===== src/rtl/booth_sig_divider.sv =====
// Sequential radix-2 restoring divider for FP significands: one quotient bit per clock,
// start/done handshake, remainder plus sticky for rounding, divide-by-zero flag.
module booth_sig_divider #(
   parameter int FRAC = 12,
   localparam int QW = 11 + FRAC,
   localparam int ITER = QW
) (
   input  logic          CLK,
   input  logic          RST,
   input  logic          start,
   input  logic [9:0]    a,
   input  logic          azero,
   input  logic [9:0]    b,
   input  logic          bzero,
   output logic          busy,
   output logic          done,
   output logic [QW-1:0] q,
   output logic [10:0]   r,
   output logic          sticky,
   output logic          dz
);

   localparam int CW = (ITER > 1) ? $clog2(ITER) : 1;

   typedef enum logic [1:0] {IDLE, RUN, DONE} state_e;

   state_e          state_q, state_d;
   logic [QW-1:0]   shiftX_q, shiftX_d;
   logic [10:0]     divisor_q, divisor_d;
   logic [10:0]     rem_q, rem_d;
   logic [QW-1:0]   quo_q, quo_d;
   logic [CW-1:0]   cnt_q, cnt_d;
   logic [QW-1:0]   qOut_q, qOut_d;
   logic [10:0]     rOut_q, rOut_d;
   logic            sticky_q, sticky_d;
   logic            dz_q, dz_d;

   logic [10:0]     dividend;
   logic [10:0]     divisorIn;
   logic [11:0]     trial;
   logic [11:0]     diff;
   logic            qBit;
   logic [10:0]     remNext;
   logic [QW-1:0]   quoNext;

   assign dividend  = {azero, a};
   assign divisorIn = {bzero, b};

   // Since rem < D, the trial value is below 2D and the difference always fits in 11 bits.
   assign trial   = {rem_q, shiftX_q[QW-1]};
   assign qBit    = (trial >= {1'b0, divisor_q});
   assign diff    = trial - {1'b0, divisor_q};
   assign remNext = qBit ? diff[10:0] : trial[10:0];
   assign quoNext = {quo_q[QW-2:0], qBit};

   always_comb begin
      state_d   = state_q;
      shiftX_d  = shiftX_q;
      divisor_d = divisor_q;
      rem_d     = rem_q;
      quo_d     = quo_q;
      cnt_d     = cnt_q;
      qOut_d    = qOut_q;
      rOut_d    = rOut_q;
      sticky_d  = sticky_q;
      dz_d      = dz_q;
      case (state_q)
         IDLE, DONE: begin
            state_d = IDLE;
            if (start) begin
               if (divisorIn == 11'd0) begin
                  state_d  = DONE;
                  qOut_d   = '1;
                  rOut_d   = '0;
                  sticky_d = 1'b0;
                  dz_d     = 1'b1;
               end else begin
                  state_d   = RUN;
                  shiftX_d  = {dividend, {FRAC{1'b0}}};
                  divisor_d = divisorIn;
                  rem_d     = '0;
                  quo_d     = '0;
                  cnt_d     = CW'(ITER - 1);
                  dz_d      = 1'b0;
               end
            end
         end
         RUN: begin
            shiftX_d = shiftX_q << 1;
            rem_d    = remNext;
            quo_d    = quoNext;
            if (cnt_q == '0) begin
               state_d  = DONE;
               qOut_d   = quoNext;
               rOut_d   = remNext;
               sticky_d = |remNext;
            end else begin
               cnt_d = cnt_q - 1'b1;
            end
         end
         default: state_d = IDLE;
      endcase
   end

   always_ff @(posedge CLK or negedge RST) begin
      if (!RST) begin
         state_q   <= IDLE;
         shiftX_q  <= '0;
         divisor_q <= '0;
         rem_q     <= '0;
         quo_q     <= '0;
         cnt_q     <= '0;
         qOut_q    <= '0;
         rOut_q    <= '0;
         sticky_q  <= 1'b0;
         dz_q      <= 1'b0;
      end else begin
         state_q   <= state_d;
         shiftX_q  <= shiftX_d;
         divisor_q <= divisor_d;
         rem_q     <= rem_d;
         quo_q     <= quo_d;
         cnt_q     <= cnt_d;
         qOut_q    <= qOut_d;
         rOut_q    <= rOut_d;
         sticky_q  <= sticky_d;
         dz_q      <= dz_d;
      end
   end

   assign busy   = (state_q == RUN);
   assign done   = (state_q == DONE);
   assign q      = qOut_q;
   assign r      = rOut_q;
   assign sticky = sticky_q;
   assign dz     = dz_q;

endmodule


===== config.mk =====
export PLATFORM = asap7
export DESIGN_NAME = booth_sig_divider
export DESIGN_NICKNAME = d
export VERILOG_FILES = /design/src/rtl/booth_sig_divider.sv
export SDC_FILE = /design/constraint.sdc
export NUM_CORES = 1
export LEC_CHECK = 0
export BUFFER_PORTS_ARGS = -buffer_cell BUFx4_ASAP7_75t_R
export CORE_MARGIN = 1
export CORE_UTILIZATION = 31
export CORNER = WC
export DETAILED_ROUTE_END_ITERATION = 8
export HOLD_SLACK_MARGIN = 15.0
export PLACE_DENSITY = 0.55
export SLEW_MARGIN = 20
export SYNTH_ARGS = -nofsm -noshare
export SYNTH_HDL_FRONTEND = slang
export SYNTH_SLANG_ARGS = --single-unit

===== constraint.sdc =====
# times in ps, capacitances in fF
create_clock -name CLK -period 964 [get_ports CLK]
set_input_delay 96.4 -clock CLK [delete_from_list [all_inputs] [get_ports CLK]]
set_output_delay 96.4 -clock CLK [all_outputs]
set_load 0.5 [all_outputs]

==> metrics.md, run 1 <==
| Metric | Value |
|---|---|
| Run status | `complete, no violations` |
| Asr flop ratio synth | `100%` |
| Worst skew pair latency | `98 ps` |
| Crit path launch type | `flop` |
| Post-CTS setup buffers | `0` |
| Wire per inst | `1.98 um` |
| Final GP Congestion | `roughly 0.55` |
| Via-per-instance ratio | `between 6 and 7` |
| Final net count | `690` |
| Overall Global Routing Usage | `between 5 and 6%` |
| Fin cells | `785` |
| Seq/Total Area, Yosys | `a little under half` |
| Clk root buf | `BUFx4` |
| Cell depth of the worst flop-to-flop path | `8` |
| Maximum clock frequency | `1400 MHz` |
| Vias in the first global route | `slightly below 5,000` |
| Hold path startpoint | `a[0]` |
| Cell Area, Synth | `around 78 um2` |
| Grt ovf | `0` |
| Count of pins over their slew limit | `0` |
| PortBufs | `62` |
| Num rows | `58` |
| Chip height | `17.8 um` |
| Placed Cells | `approximately 770` |
| Worst Setup EP | `sticky` |
| Reg-to-Reg End | `sticky` |
| CTS Buf Count | `9` |
| Slew @ Worst Pin | `about 240 ps` |
| 1st-iter DRT viols | `around 130` |
| Htree depth | `3` |
| Critical Path, Cell by Cell | `INVx1 -> NAND2x1 -> INVx3 -> AND3x1 -> NOR2x1 -> BUFx2 -> AO32x1 -> AO21x2` |
| DIE WIDTH | `17.8 um` |
| Clock transition at path regs | `45 ps` |
| Crit-path slowest cell | `DFFASRHQNx1` |
| ANT cells | `0` |
| Leakage | `0.831 uW` |
| Number of routed nets with antenna violations | `0` |
| CTS tree | `done` |
| Power density cells | `6140 nW/um2` |
| R2R Path Start | `state_q[0]` |
| FF+latch count, synth | `98` |
| Pre-antenna DRT Iters | `3` |
| Top FF cell, synth | `DFFASRHQNx1` |
| Sum of negative setup slack | `0 ps` |
| First-pass GRT wire length | `2.46 mm` |
| Critical Setup Path Class | `flop to flop` |
| Max_slew headroom | `26.2%` |
| Initial Utilization | `31.4%` |
| Period minus WS final | `717 ps` |
| Ports | `63` |
| Fraction of layout cells with a size suffix above 1 | `between 20% and 30%` |
| CP max FO | `33` |
| Crit end category | `flop` |
| Ys Warns | `1` |
| Final WL | `approximately 1.6 mm` |
| Fin crit share | `74.4%` |
| Deepest clock path buffer count | `2` |
| Total core area | `247 um2` |
| RSZ-0062 raised after global routing | `no` |
| CP startpoint | `state_q[0]` |
| WHS | `34.8 ps` |
| # clock sinks | `98` |
| Post-CTS sizing | `0` |
| Final Hold Fails | `0` |
| Hold Path Class | `input pin to flop` |
| Fill count | `1,181` |
| Endpoints failing setup | `0` |
| Syn Inst Count | `~520` |
| Largest net degree at the start of global routing | `68` |
| Via count | `roughly 5,200` |
| Die area | `roughly 320 um2` |
| VDD IR max | `0.00191 V` |
| Drt drc | `0` |
| Max stage delay on crit path | `around 110 ps` |
| Max-cap viol count | `0` |
| Worst endpoint required time | `around 1100 ps` |
| Synth cell types | `41` |
| Area added between synthesis and finish | `18.3%` |
| Flop2flop setup slack | `between 200 and 250 ps` |
| Worst Path Arrival | `approximately 800 ps` |
| Clock skew | `7.37 ps` |
| Syn_area_per_cell | `approximately 0.15 um2` |
| Detailed placement HPWL | `1.16 mm` |
## worst max-delay path, delay by kind of cell (launching register included)
kind | cells | cell delay, ps
compound gates | 2 | 116
simple gates | 3 | 221
buf+inv | 3 | 256
flops | 1 | 110
## worst min path at each step
stage	end	slack [ps]	depth (start not counted)
finish	shiftX_q[12]	35	2
global route	shiftX_q[12]	29	2
CTS	shiftX_q[12]	32	2
detailed placement	q[22]	83	1
global placement	q[22]	84	1
floorplan	cnt_q[0]	68	0
## where the power goes
part	leakage (uW)	internal, uW	switching [uW]
clock network	0.0299	22.3	32.7
logic	0.565	163	151
registers	0.235	151	41.3
total	0.831	337	225
## kinds of logic (layout without fill, tap and decap cells)
logic type / count (synthesis) / in the layout / synth area share, %
buf+inv: 116 / 164 / 8.55
simple gates: 141 / 141 / 16.9
fa+ha+maj: 2 / 2 / 0.432
compound gates: 152 / 152 / 23.3
flops: 98 / 98 / 47.9
xor+xnor: 14 / 14 / 2.93
other cells: 1 / 98 / 0.0564
## sequential cells by signal (all words and copies together), names as in the netlist
name	flops
q	23
r	11
dz	1
sticky	1
rem_q	11
divisor_q	11
shiftX_q	11
cnt_q	5
state_q	2
quo_q	22
## synthesized netlist by cell type, types with 11 or more instances
cell,number,area share (%)
DFFASRHQNx1,98,48
OAI21x1,29,4.4
AND2x2,16,1.8
NOR2x1,22,2.5
AO21x1,35,3.9
AOI21x1,24,3.6
OAI22x1,11,2.1
XNOR2x2,12,2.5
OR3x1,28,3.2
AO32x1,18,2.7
AND3x1,34,3.8
BUFx2,38,3.6
NAND2x1,14,1.6
INVx1,71,4.0
## layer usage
metal / vias up / wire length (um) / GRT usage, %
M7: - / 0 / 0
M6: 0 / 0 / 0
M3: 227 / 740 / 11.0
M4: 39 / 96 / 1.55
M1: 1960 / - / -
M2: 3023 / 676 / 14.7
M5: 0 / 38 / 1.62
## metrics by stage
step                      setup WS [ps]  cell area [um2]  total power, uW  utilization, %
after floorplan                     340             81.8              464               -
after global placement              269             88.6              506            35.9
after detailed placement            256             89.0              511            36.0
after CTS                           246             91.0              565            36.8
after global routing                218             91.8              587            37.2
final                               247             91.8              563            37.2
## cell usage in the layout, fill, tap and decap left out, types with 3 or more instances in the layout
master	instances
DFFASRHQNx1	98
TIEHIx1	98
BUFx4	71
INVx1	69
AO21x1	35
AND3x1	34
OAI21x1	29
OR3x1	28
AOI21x1	24
NOR2x1	22
AO32x1	18
AND2x2	16
NAND2x1	14
XNOR2x2	12
OAI22x1	11
BUFx2	9
OR2x2	8
OA21x2	8
AO221x1	6
OR4x1	5
OA31x2	5
INVx2	4
AOI22x1	4
INVx3	3
AND4x1	3
OA211x2	3
AO22x1	3
NAND3x1	3
## final cells by class
class	instances	area (um2)	share of cell area (%)
sequential	98	37.1	40.5
multi-input combinational	309	33.7	36.8
timing repair buffer	74	7.90	8.61
tie	98	4.29	4.67
tap	116	3.38	3.69
inverter	74	3.32	3.62
clock buffer	12	1.37	1.49
clock inverter	4	0.612	0.667
## timing repair
item / in CTS / in global routing
setup endpoints to repair: 0 / 0
hold buffers: 0 / 2
hold endpoints to repair: 0 / 7
(Power assumes the default switching activity.)
==> run 2, diff against run 1 <==
--- a/config.mk
+++ b/config.mk
@@ -5,6 +5,7 @@
 export SDC_FILE = /design/constraint.sdc
 export NUM_CORES = 1
 export LEC_CHECK = 0
+export ABC_AREA = 1
 export BUFFER_PORTS_ARGS = -buffer_cell BUFx4_ASAP7_75t_R
 export CORE_MARGIN = 1
 export CORE_UTILIZATION = 31
==> constraint.sdc (replaced) <==
# times in ps, capacitances in fF
create_clock -name CLK -period 750 [get_ports CLK]
set_input_delay 75 -clock CLK [delete_from_list [all_inputs] [get_ports CLK]]
set_output_delay 75 -clock CLK [all_outputs]
set_load 0.5 [all_outputs]
==> run 2 against run 1 <==
  * Die area fell by 0.66%
  * Synthesized cell count fell by 0.95%
  * Combinational power rose by 43%
  * Via count fell by 5.5%
  * Design area rose by 1.5%
  * Power rose by 39%
  * Clock skew rose by 1.7 ps
  * Setup slack got worse by 170 ps
  * Non-clock buffer count rose by 5
  * Sequential cell count did not move
  * Cell count rose by 1.9%
==> metrics.md, run 2 <==
| Metric | Value |
|---|---|
| Run status | `complete, no violations` |
| Ports | `63` |
| Post-CTS setup buffers | `0` |
| Fin crit share | `89.9%` |
| R2R Path Start | `shiftX_q[22]` |
| Most frequent cells in the layout | `98 x DFFASRHQNx1, 98 x TIEHIx1, 77 x INVx1` |
| Max_slew headroom | `23.8%` |
| Num rows | `58` |
| Fill count | `1,202` |
| RSZ-0062 raised after global routing | `no` |
| Synth cell types | `32` |
| Clock Power Share | `9.4%` |
| Net Sw Frac | `about 45%` |
| Power Total | `784 uW` |
| Maximum clock frequency | `1480 MHz` |
| XOR/XNOR Fraction of Synth Area | `3.96%` |
| Final WL | `1.50 mm` |
| Simple-Gate Fraction of Synth Area | `15.6%` |
| Power density cells | `8420 nW/um2` |
| Clk root buf | `BUFx4` |
| Worst endpoint required time | `a little over 800 ps` |
| Hold path startpoint | `b[6]` |
| Sum of negative setup slack | `0 ps` |
| Asr flop ratio synth | `between 90% and 100%` |
| Area added between synthesis and finish | `21.0%` |
| Clock skew | `9.08 ps` |
| Flop2flop setup slack | `~76 ps` |
| Internal power component | `around 430 uW` |
| Most numerous cell in the Yosys netlist | `DFFASRHQNx1` |
| Fraction of layout cells with a size suffix above 1 | `20.9%` |
| Critical Setup Path Class | `flop to flop` |
| Grt ovf | `0` |
| Die area | `315 um2` |
| Hold_buf cts | `6` |
| WHS | `28.4 ps` |
| Fin cells | `800` |
| Syn_area_per_cell | `approximately 0.15 um2` |
| Via count | `4,961` |
| Reg-to-Reg End | `sticky` |
| # clock sinks | `98` |
| Worst Hold End | `divisor_q[6]` |
| ANT cells | `0` |
| Max stage delay on crit path | `107 ps` |
| Hold depth | `3` |
| Detailed placement HPWL | `around 1.1 mm` |
| CTS tree | `done` |
| Largest cells by area after synthesis | `DFFASRHQNx1 48%, AO21x1 7.4%, OAI22x1 6.6%` |
| Seq/Total Area, Yosys | `approximately 48%` |
| Reg power frac | `between 30 and 40%` |
| CTS Buf Count | `9` |
| Initial Utilization | `31.3%` |
| Clock transition at path regs | `50 ps` |
| Period minus WS final | `674 ps` |
| First-pass GRT wire length | `2.47 mm` |
| Pre-antenna DRT Iters | `3` |
| Chip height | `17.8 um` |
| Synth area leader | `DFFASRHQNx1` |
| PortBufs | `62` |
| Compound-Gate Fraction of Synth Area | `23.7%` |
| Worst skew pair latency | `102 ps` |
| Post-synth top area share | `48.3%` |
| Count of pins over their slew limit | `0` |
| FF+latch count, synth | `between 90 and 100` |
| CP max FO | `13` |
| Wire per inst | `1.87 um` |
| Endpoints failing setup | `0` |
| Final net count | `705` |
| Design Area, Final | `93.1 um2` |
| Adder-cell area share of the yosys netlist | `0.436%` |
| Crit-path slowest cell | `DFFASRHQNx1` |
| Cell Area, Synth | `77.0 um2` |
| Area of the multi-input gates | `33.6 um2` |
| Final Hold Fails | `0` |
| Largest net degree at the start of global routing | `64` |
| VDD IR max | `0.00243 V` |
| Commonest cells in the netlist | `98 x DFFASRHQNx1, 80 x INVx1, 65 x AO21x1` |
| Largest family of logic cells by synthesized area | `compound AO/OA/AOI/OAI gates` |
| Placed Cells | `774` |
| DIE WIDTH | `17.8 um` |
| Htree depth | `3` |
| Post-CTS sizing | `0` |
| Critical Path, Cell by Cell | `INVx1 -> NOR2x1 -> FAx1 -> INVx1 -> AOI21x1 -> OAI21x1 -> NOR3x1 -> NOR2x2 -> NAND2x1 -> OAI21x1 -> NAND2x1 -> NOR2x1 -> NAND2x1 -> OAI21x1 -> NAND2x2` |
| Total core area | `approximately 250 um2` |
| Leakage | `approximately 0.80 uW` |
| Number of routed nets with antenna violations | `0` |
| Drt drc | `0` |
| Hold Path Class | `input pin to flop` |
| Crit end category | `flop` |
| Slew @ Worst Pin | `244 ps` |
| Max-cap viol count | `0` |
| Deepest clock path buffer count | `2` |
| Comb pwr share | `around 57%` |
| Switch Pwr | `roughly 350 uW` |
| Cell depth of the worst flop-to-flop path | `15` |
| Via-per-instance ratio | `slightly above 6` |
| Area post-placement | `between 80 and 90 um2` |
| Syn Inst Count | `519` |
| Reg area | `37.1 um2` |
| Crit path launch type | `flop` |
| 1st-iter DRT viols | `82` |
| Max reg flops | `23` |
| Ys Warns | `1` |
| Vias in the first global route | `approximately 5,000` |
| Final GP Congestion | `0.539` |
| Overall Global Routing Usage | `under 10%` |
| Top FF cell, synth | `DFFASRHQNx1` |
| Worst Path Arrival | `approximately 740 ps` |
[run 2: cells by family after synthesis]
group,Yosys count
AOI/OAI and AO/OA,163
xor gates and xnor gates,19
adders and majority gates,2
buffers and inverters,110
DFF,98
other,1
and+or+nand+nor,126
[run 2: critical path: cells and delay by family (launching register included)]
family | cells | cell delay, ps
and+or+nand+nor | 8 | 290
AOI/OAI and AO/OA | 4 | 116
DFF | 1 | 107
buffers and inverters | 2 | 76
adders and majority gates | 1 | 52
[run 2: layout make-up]
type / instances / share of cell area (%)
Inverter: 83 / 4.01
Clock buffer: 9 / 0.987
Multi-Input combinational cell: 310 / 36.1
Sequential cell: 98 / 39.9
Tap cell: 116 / 3.63
Tie cell: 98 / 4.60
Timing Repair Buffer: 79 / 8.69
Clock inverter: 7 / 2.05
[run 2: metal layers]
metal	routed length, um	global-route usage [%]	part of all wire (%)
M2	553	12.7	37
M3	804	13.0	54
M4	86	1.32	5.7
M5	52	2.00	3.5
M6	0	0	0
M7	0	0	0
[run 2: power groups by stage]
stage	registers, uW	clock network, uW	logic [uW]
4_1_cts	260	75.9	456
5_1_grt	264	79.9	479
3_5_place_dp	264	0	454
2_1_floorplan	249	0	391
3_3_place_gp	263	0	450
6_report	259	74.0	451
[run 2: how the worst max path moves through the flow]
stage                             from  endpoint  slack [ps]  cells past startpoint
final                     shiftX_q[22]    sticky          76                     15
after global routing      shiftX_q[22]    sticky          38                     15
after CTS                 shiftX_q[22]    sticky          70                     15
after detailed placement  shiftX_q[22]    sticky          78                     15
after global placement    shiftX_q[22]    sticky          92                     15
after floorplan           shiftX_q[22]    sticky         146                     16
[run 2: through the flow]
stage	worst slack (ps)	util, %
2_1_floorplan	146	-
3_3_place_gp	92.2	36.2
3_5_place_dp	77.5	36.2
4_1_cts	69.6	37.5
5_1_grt	37.7	37.8
6_report	76.0	37.8
==> run 3, diff against run 2 <==
==> constraint.sdc (replaced) <==
# times in ps, capacitances in fF
create_clock -name CLK -period 750 [get_ports CLK]
set_input_delay 150 -clock CLK [delete_from_list [all_inputs] [get_ports CLK]]
set_output_delay 150 -clock CLK [all_outputs]
set_load 0.5 [all_outputs]
==> run 3 against run 2 <==
  * Die area unchanged
  * Power down 0.86%
  * Count of clock-buffer cells in the layout up 1
  * Hold slack better by 18 ps
  * Via count up 0.22%
  * Sequential share of layout area up 0.47 points
  * First-iteration DRC count up 34%
  * Sequential cell count unchanged
  * Wire length unchanged
  * Fmax up 0.24%
  * Critical endpoint unchanged
==> metrics.md, run 3 (same netlist as run 2, synthesis figures left out) <==
| Metric | Value |
|---|---|
| Worst skew pair latency | `100 ps` |
| Final net count | `~700` |
| Detailed placement HPWL | `around 1.1 mm` |
| Via-per-instance ratio | `6.26` |
| Leakage | `between 0.7 and 0.8 uW` |
| DRT M2 WL | `581 um` |
| Endpoints failing setup | `0` |
| CTS tree | `done` |
| Hold Path Class | `input pin to asynchronous set/reset pin` |
| Num rows | `58` |
| Slew @ Worst Pin | `223 ps` |
| Wire per inst | `1.89 um` |
| Hold_buf cts | `0` |
| M4 routed WL | `around 70 um` |
| Clk root buf | `BUFx4` |
| GR Util M4 | `between 1.5 and 2%` |
| Worst Path Arrival | `742 ps` |
| Via count | `4,972` |
| Grt peak-use layer | `M2` |
| Crit path launch type | `flop` |
| Final GP Congestion | `approximately 0.55` |
| Deepest clock path buffer count | `2` |
| Area added between synthesis and finish | `19.5%` |
| Final Hold Fails | `0` |
| Clock transition at path regs | `47 ps` |
| Design Area, Final | `92.0 um2` |
| Drt drc | `0` |
| Overall Global Routing Usage | `5.85%` |
| M3 routed WL | `793 um` |
| PortBufs | `a little over 60` |
| # clock sinks | `98` |
| Max-cap viol count | `0` |
| Sum of negative setup slack | `0 ps` |
| CP max FO | `13` |
| Period minus WS final | `672 ps` |
| First-pass GRT wire length | `2.40 mm` |
| Die area | `315 um2` |
| RSZ-0062 raised after global routing | `no` |
| Vias in the first global route | `approximately 4,800` |
| VDD IR max | `0.00232 V` |
| Crit end category | `flop` |
| Maximum clock frequency | `between 1000 and 1500 MHz` |
| 1st-iter DRT viols | `110` |
| Fin crit share | `~90%` |
| Final WL | `1.50 mm` |
| Max reg flops | `23` |
| Total core area | `between 200 and 250 um2` |
| Fraction of layout cells with a size suffix above 1 | `20.2%` |
| Most frequent cells in the layout | `98 x DFFASRHQNx1, 98 x TIEHIx1, 77 x INVx1` |
| Chip height | `17.8 um` |
| Run status | `complete, no violations` |
| Post-CTS setup buffers | `0` |
| ANT cells | `0` |
| CTS Buf Count | `9` |
| Initial Utilization | `approximately 31%` |
| Reg area | `37.1 um2` |
| Power density cells | `8450 nW/um2` |
| Ports | `63` |
| Post-CTS sizing | `0` |
| Area of the multi-input gates | `33.6 um2` |
| Worst endpoint required time | `819 ps` |
| Number of routed nets with antenna violations | `0` |
| Grt ovf | `0` |
| Global Route M3 Usage | `12.3%` |
| Critical Setup Path Class | `flop to flop` |
| Htree depth | `3` |
| Pre-antenna DRT Iters | `3` |
| Count of pins over their slew limit | `0` |
| GR Util M2 | `12.8%` |
| Largest net degree at the start of global routing | `68` |
| Clock skew | `about 8.5 ps` |
| DIE WIDTH | `17.8 um` |
| Area post-placement | `89.1 um2` |
| Flop2flop setup slack | `just under 80 ps` |
| Fill count | `around 1,200` |
| Max_slew headroom | `30.3%` |
## run 3: changes by cell type in the layout (fill, tap and decap cells not counted)
cell          before  now
INVx4              0    1
BUFx2             13    6
BUFx6f             0    2
BUFx3              2    1
INVx5              1    0
BUFx5              0    1
INVx3              1    3
CKINVDCx5p33       2    1
CKINVDCx10         2    0
## run 3: metrics by stage
| stage | worst slack (ps) | util, % | instances | power [uW] | hold slack [ps] |
|---|---|---|---|---|---|
| after floorplan | 146 | - | 616 | 640 | 77.4 |
| final | 77.6 | 37.4 | 794 | 777 | 46.6 |
| after CTS | 73.7 | 37.0 | 790 | 782 | 80.2 |
| after detailed placement | 80.4 | 36.2 | 774 | 716 | 81.1 |
| after global placement | 92.1 | 36.2 | 774 | 713 | 80.0 |
| after global routing | 41.9 | 37.4 | 794 | 814 | 37.0 |
## run 3: critical path, cell delays in order (launching register included)
cell and delay (ps):
DFFASRHQNx1 105, INVx1 38, NOR2x1 34, FAx1 52
INVx1 38, AOI21x1 28, OAI21x1 29, NOR3x1 42
NOR2x2 72, NAND2x1 42, OAI21x1 37, NAND2x1 34
NOR2x1 21, NAND2x1 20, OAI21x1 22, NAND2x2 23
## run 3: path summary, 6_finish.rpt
path                               from        to  depth (start not counted)
max reg2reg                shiftX_q[22]    sticky                         15
min in group CLK               cnt_q[1]  cnt_q[1]                          1
max in group asynchronous           RST      r[7]                          3
min reg2reg                    cnt_q[1]  cnt_q[1]                          1
min                                 RST     q[11]                          1
max                        shiftX_q[22]    sticky                         15
## run 3: layout make-up
| cell class | count | area share (%) |
|---|---|---|
| flip-flops and latches | 98 | 40.4 |
| clock inverters | 6 | 1.11 |
| repair buffers | 73 | 8.51 |
| well taps | 116 | 3.68 |
| clock buffers | 10 | 1.08 |
| inverters | 83 | 4.06 |
| multi-input cells | 310 | 36.5 |
| tie cells | 98 | 4.66 |
## run 3: where the power goes
| part | internal (uW) | switching (uW) | total, uW |
|---|---|---|---|
| clock network | 22.2 | 43.7 | 65.9 |
| registers | 199 | 59.1 | 259 |
| logic | 208 | 244 | 453 |
## run 3: metal layers
layer | vias up | part of all wire [%]
M7 | - | 0
M6 | 0 | 0
M3 | 160 | 53
M1 | 1890 | -
M5 | 0 | 3.5
M2 | 2866 | 39
M4 | 56 | 4.7
